===== config.mk =====
export PLATFORM = asap7
export DESIGN_NAME = uart_tx_top_flat
export DESIGN_NICKNAME = d
export VERILOG_FILES = /design/src/rtl/uart_tx_if.sv /design/src/rtl/uart_tx_top.sv /design/src/flat_wrapper.sv
export SDC_FILE = /design/constraint.sdc
export NUM_CORES = 1
export LEC_CHECK = 0
export BUFFER_PORTS_ARGS = -buffer_cell BUFx3_ASAP7_75t_R
export CAP_MARGIN = 20
export CORE_MARGIN = 2.5
export CORE_UTILIZATION = 55
export CORNER = TC
export CTS_BUF_LIST = BUFx8_ASAP7_75t_R
export DETAILED_ROUTE_END_ITERATION = 6
export GPL_TIMING_DRIVEN = 0
export PLACE_DENSITY = 0.79
export SLEW_MARGIN = 20
export SYNTH_ARGS = -nofsm -noshare
export SYNTH_HDL_FRONTEND = slang
export SYNTH_SLANG_ARGS = --single-unit

===== constraint.sdc =====
# times in ps, capacitances in fF
create_clock -name CLK_TX -period 690 [get_ports CLK_TX]
set_clock_uncertainty 20 [all_clocks]
set_input_delay 138 -clock CLK_TX [delete_from_list [all_inputs] [get_ports CLK_TX]]
set_output_delay 138 -clock CLK_TX [all_outputs]
set_load 0.5 [all_outputs]

===== src/rtl/uart_tx_if.sv =====
// Parallel-side and line-side signals of the UART transmitter.
// The master drives the word and frame options; the slave (transmitter)
// drives the serial line and the busy flag.
interface uart_tx_if #(
    parameter int DATA_LENGTH = 8
);
    logic [DATA_LENGTH-1:0] P_DATA;
    logic                   DATA_VALID;
    logic                   PAR_EN;
    logic                   PAR_TYP;
    logic                   TX_OUT;
    logic                   Busy;

    modport master (
        output P_DATA,
        output DATA_VALID,
        output PAR_EN,
        output PAR_TYP,
        input  TX_OUT,
        input  Busy
    );

    modport slave (
        input  P_DATA,
        input  DATA_VALID,
        input  PAR_EN,
        input  PAR_TYP,
        output TX_OUT,
        output Busy
    );
endinterface


===== src/rtl/uart_tx_top.sv =====
// UART transmitter: one bit per baud clock. A frame is made of a start bit,
// DATA_LENGTH data bits sent LSB first, an optional parity bit and a stop bit.
// A new word may be accepted in the stop cycle, so back-to-back frames leave
// no idle gap on the line.
module uart_tx_top #(
    parameter int DATA_LENGTH = 8
) (
    input  logic      CLK_TX,
    input  logic      RST_TX,
    uart_tx_if.slave  tx_if
);
    localparam int CNT_W = (DATA_LENGTH > 1) ? $clog2(DATA_LENGTH) : 1;
    localparam logic [CNT_W-1:0] CNT_LAST = CNT_W'(DATA_LENGTH - 1);

    typedef enum logic [2:0] {
        S_IDLE   = 3'd0,
        S_START  = 3'd1,
        S_DATA   = 3'd2,
        S_PARITY = 3'd3,
        S_STOP   = 3'd4
    } state_t;

    state_t                 state_q, state_d;
    logic [DATA_LENGTH-1:0] shift_q, shift_d;
    logic [CNT_W-1:0]       cnt_q, cnt_d;
    logic                   par_en_q, par_en_d;
    logic                   par_bit_q, par_bit_d;
    logic                   tx_q, tx_d;
    logic                   busy_q, busy_d;
    logic                   accept;

    // Next-state, datapath and registered line value for the upcoming cycle.
    // shift_q[0] always holds the next data bit to be put on the line; it is
    // consumed (shifted out) on every edge that lands in DATA.
    always_comb begin
        state_d   = state_q;
        shift_d   = shift_q;
        cnt_d     = cnt_q;
        par_en_d  = par_en_q;
        par_bit_d = par_bit_q;
        accept    = 1'b0;

        case (state_q)
            S_IDLE: begin
                if (tx_if.DATA_VALID) begin
                    accept = 1'b1;
                end
            end
            S_START: begin
                state_d = S_DATA;
            end
            S_DATA: begin
                if (cnt_q == CNT_LAST) begin
                    cnt_d   = '0;
                    state_d = par_en_q ? S_PARITY : S_STOP;
                end else begin
                    cnt_d = cnt_q + 1'b1;
                end
            end
            S_PARITY: begin
                state_d = S_STOP;
            end
            S_STOP: begin
                if (tx_if.DATA_VALID) begin
                    accept = 1'b1;
                end else begin
                    state_d = S_IDLE;
                end
            end
            default: begin
                state_d = S_IDLE;
                cnt_d   = '0;
            end
        endcase

        // Capture word and frame options so later input changes cannot
        // disturb the frame in flight.
        if (accept) begin
            state_d   = S_START;
            shift_d   = tx_if.P_DATA;
            par_en_d  = tx_if.PAR_EN;
            par_bit_d = tx_if.PAR_TYP ? ~^tx_if.P_DATA : ^tx_if.P_DATA;
        end

        if (state_d == S_DATA) begin
            shift_d = shift_q >> 1;
        end

        case (state_d)
            S_START:  tx_d = 1'b0;
            S_DATA:   tx_d = shift_q[0];
            S_PARITY: tx_d = par_bit_q;
            default:  tx_d = 1'b1;
        endcase

        busy_d = (state_d != S_IDLE);
    end

    // State and output registers; reset aborts any frame immediately.
    always_ff @(posedge CLK_TX or posedge RST_TX) begin
        if (RST_TX) begin
            state_q   <= S_IDLE;
            shift_q   <= '0;
            cnt_q     <= '0;
            par_en_q  <= 1'b0;
            par_bit_q <= 1'b0;
            tx_q      <= 1'b1;
            busy_q    <= 1'b0;
        end else begin
            state_q   <= state_d;
            shift_q   <= shift_d;
            cnt_q     <= cnt_d;
            par_en_q  <= par_en_d;
            par_bit_q <= par_bit_d;
            tx_q      <= tx_d;
            busy_q    <= busy_d;
        end
    end

    assign tx_if.TX_OUT = tx_q;
    assign tx_if.Busy   = busy_q;
endmodule


===== src/flat_wrapper.sv =====
// flat-port wrapper written by rule: the top's interface ports become plain ports
module uart_tx_top_flat 
#(
    parameter int DATA_LENGTH = 8
)
  (CLK_TX, RST_TX, tx_if_P_DATA, tx_if_DATA_VALID, tx_if_PAR_EN, tx_if_PAR_TYP, tx_if_TX_OUT, tx_if_Busy);
  uart_tx_if #(.DATA_LENGTH(DATA_LENGTH)) tx_if_i ();
  input  logic CLK_TX;
  input  logic RST_TX;
  input wire logic [$bits(tx_if_i.P_DATA)-1:0] tx_if_P_DATA;
  input wire logic [$bits(tx_if_i.DATA_VALID)-1:0] tx_if_DATA_VALID;
  input wire logic [$bits(tx_if_i.PAR_EN)-1:0] tx_if_PAR_EN;
  input wire logic [$bits(tx_if_i.PAR_TYP)-1:0] tx_if_PAR_TYP;
  output wire logic [$bits(tx_if_i.TX_OUT)-1:0] tx_if_TX_OUT;
  output wire logic [$bits(tx_if_i.Busy)-1:0] tx_if_Busy;
  assign tx_if_i.P_DATA = tx_if_P_DATA;
  assign tx_if_i.DATA_VALID = tx_if_DATA_VALID;
  assign tx_if_i.PAR_EN = tx_if_PAR_EN;
  assign tx_if_i.PAR_TYP = tx_if_PAR_TYP;
  assign tx_if_TX_OUT = tx_if_i.TX_OUT;
  assign tx_if_Busy = tx_if_i.Busy;
  uart_tx_top #(.DATA_LENGTH(DATA_LENGTH)) u_core (.CLK_TX(CLK_TX), .RST_TX(RST_TX), .tx_if(tx_if_i));
endmodule

==> out/results.ini, run 1 <==
[floorplan]
num_io_pins = 15
die_h_um = 10.1
core-area_um2 = 24.7
dieArea_um2 = 103
row_count = 18
die_x_um = 10.1
initial_utilization_pct = 58.9

[routing]
num_vias = 983
drtIter0Drc = 26
drtPass1Iterations = 3
avgViaCountPerCell = 5.85
routedWlPerCell_um = 1.55
wl_um = 261
postRouteAntennaNets = 0
drcViolationCount = 0

[setup_path]
crit_required_ps = 697
startpoint_type = flip-flop
path_class = reg -> reg
crit_arrival_ps = 300
end_kind = flip-flop
r2r_slack_ps = 397
slowest_stage = DFFASRHQNx1
worst-path-max-fanout = 10
cp_slowest_stage_delay_ps = 78
crit_chain = NOR2x2 -> AOI211x1 -> OAI21x1 -> AND2x4 -> AO221x2

[clock_tree]
cts_setup_buffers = 0
numCtsBuffers = 3
cts.path.max_buffers = 2
cts.repair.resized = 0
clock_latency_ps = 44
cts_tree = done
cts_root_buf = BUFx8
cts_sinks = 18
ctsHoldBuffers = 0
htree_levels = 1
clk_pin_slew_ps = 14

[sta]
rsz0062_at_grt = no
final.setup.tns_ps = 0
max_freq_mhz = 3410
fin_crit_sh_pct = 42.5
period_needed_ps = 293
drv_slew = 0
hold_ws_ps = 47.8
tightest_slew_ps = 150
relSlewSlack_pct = 53.3
setup_violations = 0
hold_violations = 0
finalWorstSetupSlack_ps = 397

[pwr]
irDropWorstVdd_uv = 4890
clkPwrFrac_pct = 16.3
net-switching-power_uw = 63.6
cellLeakagePower_nw = 11.4
power_frac_seq_pct = 36.7
swShare_pct = 35.2
power.total_uw = 181
combPwrFrac_pct = 47.1
p_int_uw = 117
pwr_density_cell_mw_per_mm2 = 9920

[synth]
ys_ff_latch = 18
netlist_area_um2 = 14.5
synth_cells = 97
synth.distinct_cells = 28
avgSynthCellArea_um2 = 0.150
seq_area_frac_synth_pct = 47.0
ys.warnings.count = 1

[run_status]
status = finished clean

[run]
cap_violations = 0

[global_route]
grt_pass1_vias = 890
grt_usage_pct = 3.20
grt_pass1_wl_um = 420
grt.overflow.total = 0
grt_max_degree = 19

[worst_hold_path]
hold_class = reg -> reg

[cells_and_area]
antenna_cells = 0
area_delta_synth_final_pct = 25.6
drive_gt1_share_pct = 34.1
nNetsFinal = 146
mostFrequentLayoutCells = 18 x DFFASRHQNx1, 18 x TIEHIx1, 17 x INVx1

[placed_design]
hpwlAfterDp_um = 202
place_ws_ps = 369
gp_congestion = 0.460
io_buffers = 14

==> cells by family after synthesis <==
kind of cell	after synthesis	synth area share, %
flip-flops	18	47.0
XOR/XNOR	8	9.04
AND/OR/NAND/NOR	28	18.0
AO/OA/AOI/OAI	21	18.1
other	1	0.301
buffers and inverters	21	7.63
==> cells in the mapped netlist, drive strengths merged <==
| cell type | n | area, um^2 |
|---|---|---|
| AO21 | 7 | 0.612 |
| NOR2 | 10 | 0.933 |
| AO32 | 2 | 0.233 |
| BUF | 2 | 0.219 |
| AND3 | 5 | 0.437 |
| AOI211 | 1 | 0.175 |
| AND5 | 1 | 0.117 |
| XOR2 | 2 | 0.321 |
| OA21 | 1 | 0.102 |
| XNOR2 | 6 | 0.991 |
| OAI21 | 1 | 0.117 |
| INV | 19 | 0.889 |
| OR4 | 1 | 0.102 |
| OA211 | 1 | 0.117 |
| AO22 | 1 | 0.146 |
| AND2 | 4 | 0.408 |
| OR3 | 1 | 0.0875 |
| OR2 | 2 | 0.175 |
| DFFASRHQN | 18 | 6.82 |
| NAND2 | 4 | 0.350 |
| TIEHI | 1 | 0.0437 |
| AO221 | 7 | 1.12 |
==> final timing paths <==
path / from / end / cells after the start
min in group asynchronous: RST_TX / u_core.shift_q[2]$_DFFE_PP0P_ / 2
worst min register to register: u_core.par_en_q$_DFFE_PP0P_ / u_core.state_q[2]$_DFF_PP0_ / 1
worst max register to register: u_core.cnt_q[1]$_DFFE_PP0N_ / u_core.shift_q[5]$_DFFE_PP0P_ / 5
worst min-delay path: u_core.par_en_q$_DFFE_PP0P_ / u_core.state_q[2]$_DFF_PP0_ / 1
max in group asynchronous: RST_TX / u_core.tx_if.TX_OUT$_DFF_PP1_ / 2
worst max-delay path: u_core.cnt_q[1]$_DFFE_PP0N_ / u_core.shift_q[5]$_DFFE_PP0P_ / 5
==> per-layer routing <==
metal  vias up  wire length [um]  share of wire, %  global-route usage (%)
M4          10                27                10                    1.56
M1         370                 -                 -                       -
M7           -                 0                 0                       0
M2         533                95                36                    6.89
M3          70               122                47                    5.65
M6           0                 0                 0                       0
M5           0                15               5.7                    1.62
==> power by group through the flow <==
stage	combinational, mW	clock [mW]	sequential [mW]
after floorplan	0.0733	0	0.0652
after global placement	0.0829	0	0.0665
after detailed placement	0.0844	0	0.0671
after CTS	0.0851	0.0298	0.0664
after global routing	0.0888	0.0306	0.0676
final	0.0852	0.0295	0.0663
==> worst max-delay path: cells and delay by family (launching register included) <==
kind	cells	cell delay [ps]
AND/OR/NAND/NOR	2	59
AO/OA/AOI/OAI	3	116
flip-flops	1	78
==> layout make-up <==
type                            instances  area (um^2)
Tap cell                               36         1.05
Clock buffer                            4        0.700
Buffer                                  2        0.219
Fill cell                             125         6.43
Inverter                               19        0.889
Timing Repair Buffer                   14         1.22
Sequential cell                        18         6.82
Multi-Input combinational cell         57         6.55
Tie cell                               18        0.787
==> flip-flops by register name, indices dropped and copies added, names as in the netlist <==
register             flops
u_core.tx_if.Busy        1
u_core.shift_q           8
u_core.tx_if.TX_OUT      1
u_core.cnt_q             3
u_core.par_en_q          1
u_core.state_q           3
u_core.par_bit_q         1
==> per-stage QoR <==
step	area, um^2	std cells	util [%]
floorplan	15.3	114	-
global placement	17.5	164	71.1
detailed placement	17.5	164	71.1
CTS	18.2	168	73.9
global route	18.2	168	73.9
finish	18.2	168	73.9
(Power assumes the default switching activity.)
==> run 2, diff against run 1 <==
ABC_AREA = 1   (was not set)
clock period = 279 ps   (was 690 ps; I/O delays follow)
==> run 2 against run 1 <==
Against the previous run: worst hold slack worse by 36 ps; synthesized cell count is 7.2% higher; non-clock buffer count is 3 higher; die area is 2.9% higher; first-iteration DRC count is 31% higher; sequential share of layout area is 2.3 points lower; area after synthesis is 5.7% higher; register-to-register slack worse by 380 ps; largest cell class is now multi-input gates; highest routed layer unchanged.
==> out/results.ini, run 2 <==
[sta]
tightest_slew_ps = 152
setup_violations = 0
drv_slew = 0
period_needed_ps = 262
hold_violations = 0
fin_crit_sh_pct = 93.9
relSlewSlack_pct = 52.6
max_freq_mhz = 3820
finalWorstSetupSlack_ps = 17.0
rsz0062_at_grt = no

[synth]
ys.warnings.count = 1
synth_cells = 104
synth_common_cells = 18 x DFFASRHQNx1, 18 x INVx1, 11 x OAI21x1
yosys.area.top_type = DFFASRHQNx1
async_flop_share_pct = 100
synth-main-ff-cell = DFFASRHQNx1
yosys.area.top_type_share_pct = 44.4
avgSynthCellArea_um2 = 0.148
synth_top_cells_by_area = DFFASRHQNx1 44%, OAI21x1 8.4%, AOI22x1 7.6%
seq_area_frac_synth_pct = 44.4
netlist_area_um2 = 15.4
ys_ff_latch = 18
synth.distinct_cells = 23

[floorplan]
num_io_pins = 15
initial_utilization_pct = 60.3
dieArea_um2 = 106
die_h_um = 10.3
die_x_um = 10.3
core-area_um2 = 25.5
row_count = 18

[routing]
drcViolationCount = 0
wl_m2_um = 90
drtIter0Drc = 34
routedWlPerCell_um = 1.41
drtPass1Iterations = 2
num_vias = 990
wl_m4_um = 35
wl_m3_um = 114
wl_um = 253
postRouteAntennaNets = 0
avgViaCountPerCell = 5.53

[clock_tree]
cts.repair.resized = 0
cts_tree = done
cts_root_buf = BUFx8
numCtsBuffers = 3
clk_pin_slew_ps = 14
clock_latency_ps = 44
htree_levels = 1
cts_sinks = 18
cts.path.max_buffers = 2

[setup_path]
crit_arrival_ps = 268
r2r-end = u_core.shift_q[4]$_DFFE_PP0P_
crit_start = u_core.state_q[1]$_DFF_PP0_
r2r-start = u_core.state_q[1]$_DFF_PP0_
worst-path-max-fanout = 5
r2r_slack_ps = 17
end_kind = flip-flop
path_class = reg -> reg
crit_required_ps = 285
worstRegToRegCells = 8
startpoint_type = flip-flop
cp-endpoint = u_core.shift_q[4]$_DFFE_PP0P_

[global_route]
grt_max_degree = 19
grt.overflow.total = 0
grt_pass1_vias = 902
grt_pass1_wl_um = 410
grt_usage_pct = 2.90

[cells_and_area]
mostFrequentLayoutCells = 18 x INVx1, 18 x BUFx3, 18 x DFFASRHQNx1, 18 x TIEHIx1, 11 x OAI21x1
nNetsFinal = 157
drive_gt1_share_pct = 32.2
top_register = u_core.shift_q
area_delta_synth_final_pct = 26.5
largest_reg_flops = 8
antenna_cells = 0
top_regs = u_core.shift_q: 8 flops, u_core.cnt_q: 3 flops, u_core.state_q: 3 flops

[run]
cap_violations = 0

[worst_hold_path]
hold_class = in -> reg

[placed_design]
gp_congestion = 0.473
place_ws_ps = -2.98
hpwlAfterDp_um = 200
io_buffers = 14

[run_status]
status = finished clean

[pwr]
pwr_density_cell_mw_per_mm2 = 22300
power.total_uw = 433
irDropWorstVdd_uv = 9170
cellLeakagePower_nw = 12.4

## run 2: cell types whose count changed after synthesis, sizes merged, moves of 2 or more
| cell | change |
|---|---|
| OR3 | +2 |
| XNOR2 | -4 |
| NAND2 | +7 |
| OAI21 | +10 |
| AO221 | -7 |
| AO21 | -3 |
| XOR2 | +3 |
| AOI22 | +8 |
| AND2 | -2 |
| OR2 | -2 |
| AND3 | -4 |
| INV | +3 |
## run 2: stage by stage
step / instances / area (um^2) / util (%) / hold WS [ps] / TNS [ps]
5_1_grt: 179 / 19.4 / 76.3 / 10.8 / 0
4_1_cts: 175 / 19.1 / 74.9 / 11.2 / 0
2_1_floorplan: 121 / 16.1 / - / 34.0 / 0
3_5_place_dp: 171 / 18.4 / 72.2 / 36.5 / -15.4
3_3_place_gp: 171 / 18.4 / 72.2 / 36.0 / -0.267
6_report: 179 / 19.4 / 76.3 / 11.6 / 0
## run 2: area by class of cell
| cell class | instances | area [um^2] |
|---|---|---|
| plain buffers | 1 | 0.0729 |
| clock buffers | 4 | 0.700 |
| fillers | 117 | 6.04 |
| inverters | 22 | 1.09 |
| multi-input cells | 62 | 7.32 |
| flip-flops and latches | 18 | 6.82 |
| well taps | 36 | 1.05 |
| tie cells | 18 | 0.787 |
| repair buffers | 18 | 1.57 |
## run 2: cell families (layout without fill, tap and decap cells)
| kind of cell | count (synthesis) | in the layout | share of synthesized area [%] |
|---|---|---|---|
| buffers and inverters | 23 | 45 | 7.60 |
| other | 1 | 18 | 0.285 |
| DFF | 18 | 18 | 44.4 |
| xor gates and xnor gates | 7 | 7 | 7.31 |
| and+or+nand+nor | 29 | 29 | 19.5 |
| AOI/OAI and AO/OA | 26 | 26 | 20.9 |
## run 2: power by group
| group | internal [mW] | total [mW] | switching [mW] |
|---|---|---|---|
| logic | 0.0880 | 0.205 | 0.117 |
| clock network | 0.0485 | 0.0727 | 0.0242 |
| registers | 0.124 | 0.155 | 0.0304 |
## run 2: what timing repair did
| item | CTS | global route |
|---|---|---|
| hold buffers | 0 | 0 |
| setup buffers | 0 | 4 |
| endpoints found under the setup margin | 0 | 8 |
## run 2: worst min-delay path by stage
stage	start	to	slack, ps	cells past startpoint
after floorplan	u_core.shift_q[0]$_DFFE_PP0P_	u_core.shift_q[0]$_DFFE_PP0P_	34	1
after global placement	u_core.shift_q[0]$_DFFE_PP0P_	u_core.shift_q[0]$_DFFE_PP0P_	36	1
after detailed placement	u_core.shift_q[2]$_DFFE_PP0P_	u_core.shift_q[2]$_DFFE_PP0P_	37	1
after CTS	tx_if_PAR_EN	u_core.par_en_q$_DFFE_PP0P_	11	2
after global routing	tx_if_PAR_EN	u_core.par_en_q$_DFFE_PP0P_	11	2
final	tx_if_PAR_EN	u_core.par_en_q$_DFFE_PP0P_	12	2
## run 2: layer usage
layer,vias up,track usage [%],part of all wire (%)
M1,390,-,-
M2,534,6.24,36
M3,56,4.84,45
M4,10,1.85,14
M5,0,1.46,5.5
M6,0,0,0
M7,-,0,0
## run 2: worst max-delay path, cell delays in order (launching register included)
cell and delay (ps):
DFFASRHQNx1 75, NOR2x2 23, NAND2x2 16, INVx3 14, NAND2x2 12, NAND2x2 24
BUFx3 32, AOI22x1 14, OAI21x1 12
==> run 3, diff against run 2 <==
CORE_MARGIN = 1   (was 2.5)
==> run 3 against run 2 <==
Against the previous run: total power is 1.0% higher; flip-flop and latch count stayed put; count of clock-buffer cells in the layout stayed put; via count is 2.5% lower; wire length is 12% lower; cell count is 2.2% higher; sequential power hardly changed; core utilization is 3.1 points lower; design area is 1.2% higher; combinational power is 3% higher; clock power is 0.6% lower; critical path depth is 3 lower.
==> out/results.ini, run 3 (same netlist as run 2, synthesis figures left out) <==
[setup_path]
startpoint_type = flip-flop
path_class = reg -> reg
slowest_stage = DFFASRHQNx1
crit_required_ps = 285
cp_slowest_stage_delay_ps = 67
end_kind = flip-flop
crit_arrival_ps = 265
crit_chain = BUFx3 -> AND3x1 -> BUFx2 -> AOI22x1 -> OAI21x1
worst-path-max-fanout = 10

[pwr]
cellLeakagePower_nw = 12.6
irDropWorstVdd_uv = 9810
power.total_uw = 437
pwr_density_cell_mw_per_mm2 = 22200

[cells_and_area]
multi_input_area_um2 = 7.32
mostFrequentLayoutCells = 20 x BUFx3, 18 x INVx1, 18 x DFFASRHQNx1, 18 x TIEHIx1, 11 x OAI21x1
nFillCells = 156
antenna_cells = 0
nNetsFinal = 159
largest_reg_flops = 8
top_regs = u_core.shift_q: 8 flops, u_core.cnt_q: 3 flops, u_core.state_q: 3 flops
area_delta_synth_final_pct = 28.0
regArea_um2 = 6.82
final_common_cell = BUFx3
drive_gt1_share_pct = 33.1
top_register = u_core.shift_q

[sta]
relSlewSlack_pct = 52.3
rsz0062_at_grt = no
hold_violations = 0
drv_slew = 0
tightest_slew_ps = 153
fin_crit_sh_pct = 92.7
finalWorstSetupSlack_ps = 20.5
final.setup.tns_ps = 0
period_needed_ps = 259
max_freq_mhz = 3870
setup_violations = 0

[clock_tree]
cts_sinks = 18
ctsHoldBuffers = 0
cts_root_buf = BUFx8
clock_latency_ps = 44
htree_levels = 1
cts_tree = done
numCtsBuffers = 3
clk_pin_slew_ps = 14
cts.path.max_buffers = 2
cts.repair.resized = 0

[global_route]
grt.overflow.total = 0
grt_pass1_vias = 1031
grt_pass1_wl_um = 399
grt_max_degree = 19
grt_usage_pct = 6.01

[placed_design]
place_ws_ps = -6.51
hpwlAfterDp_um = 181
gp_congestion = 0.484
io_buffers = 14

[floorplan]
initial_utilization_pct = 57.1
core-area_um2 = 26.9
die_x_um = 7.28
row_count = 19
dieArea_um2 = 53.0
die_h_um = 7.28
num_io_pins = 15

[routing]
wl_m2_um = 71
wl_m4_um = 19
drcViolationCount = 0
postRouteAntennaNets = 0
wl_um = 222
num_vias = 965
wl_m3_um = 118
avgViaCountPerCell = 5.27
drtIter0Drc = 18
drtPass1Iterations = 2
routedWlPerCell_um = 1.21

[run]
cap_violations = 0

[worst_hold_path]
hold_class = in -> reg

[run_status]
status = finished clean

[run 3: through the flow]
stage	hold WS (ps)	utilization (%)	std cells	cell area (um^2)
5_1_grt	12.3	73.1	183	19.7
2_1_floorplan	34.0	-	121	16.1
4_1_cts	12.0	71.5	178	19.2
3_5_place_dp	36.7	68.6	173	18.4
6_report	12.3	73.1	183	19.7
3_3_place_gp	36.1	68.6	173	18.4
[run 3: repair_timing]
item / 4_1_cts / 5_1_grt
pin swaps: 0 / 1
endpoints found under the hold margin: 0 / 0
endpoints found under the setup margin: 4 / 7
setup buffers: 1 / 5
[run 3: worst max-delay path: cells and delay by family, from the launching register on]
family | cells | cell delay (ps)
AOI/OAI and AO/OA | 2 | 36
and+or+nand+nor | 1 | 40
buffers and inverters | 2 | 74
DFF | 1 | 67
[run 3: final cells by class]
class	instances	area share [%]
Multi-Input combinational cell	62	37.2
Sequential cell	18	34.7
Timing Repair Buffer	20	8.90
Tap cell	38	5.64
Inverter	22	5.56
Tie cell	18	4.01
Clock buffer	4	3.56
Buffer	1	0.371
[run 3: worst paths after layout]
| path | to | cells past startpoint | startpoint | slack (ps) |
|---|---|---|---|---|
| worst max-delay path | u_core.shift_q[3]$_DFFE_PP0P_ | 5 | u_core.state_q[1]$_DFF_PP0_ | 20 |
| worst min-delay path | u_core.par_en_q$_DFFE_PP0P_ | 2 | tx_if_PAR_EN | 12 |
| worst max register to register | u_core.shift_q[3]$_DFFE_PP0P_ | 5 | u_core.state_q[1]$_DFF_PP0_ | 20 |
| worst min register to register | u_core.shift_q[2]$_DFFE_PP0P_ | 1 | u_core.shift_q[2]$_DFFE_PP0P_ | 36 |
| max in group asynchronous | u_core.tx_if.TX_OUT$_DFF_PP1_ | 2 | RST_TX | 147 |
| min in group asynchronous | u_core.shift_q[7]$_DFFE_PP0P_ | 2 | RST_TX | 26 |
[run 3: layer usage]
metal  up-vias  global-route usage, %  part of all wire, %
M7           -                      0                    0
M6           0                      0                    0
M5           0                   2.57                  5.9
M4          13                   2.52                  8.6
M3          41                   13.1                   53
M2         517                   11.1                   32
M1         394                      -                    -
[run 3: where the power goes]
part / switching, mW / leakage [nW] / internal (mW) / total (mW)
clock: 0.0239 / 0.955 / 0.0485 / 0.0723
combinational: 0.119 / 8.67 / 0.0927 / 0.212
sequential: 0.0284 / 3.02 / 0.124 / 0.153
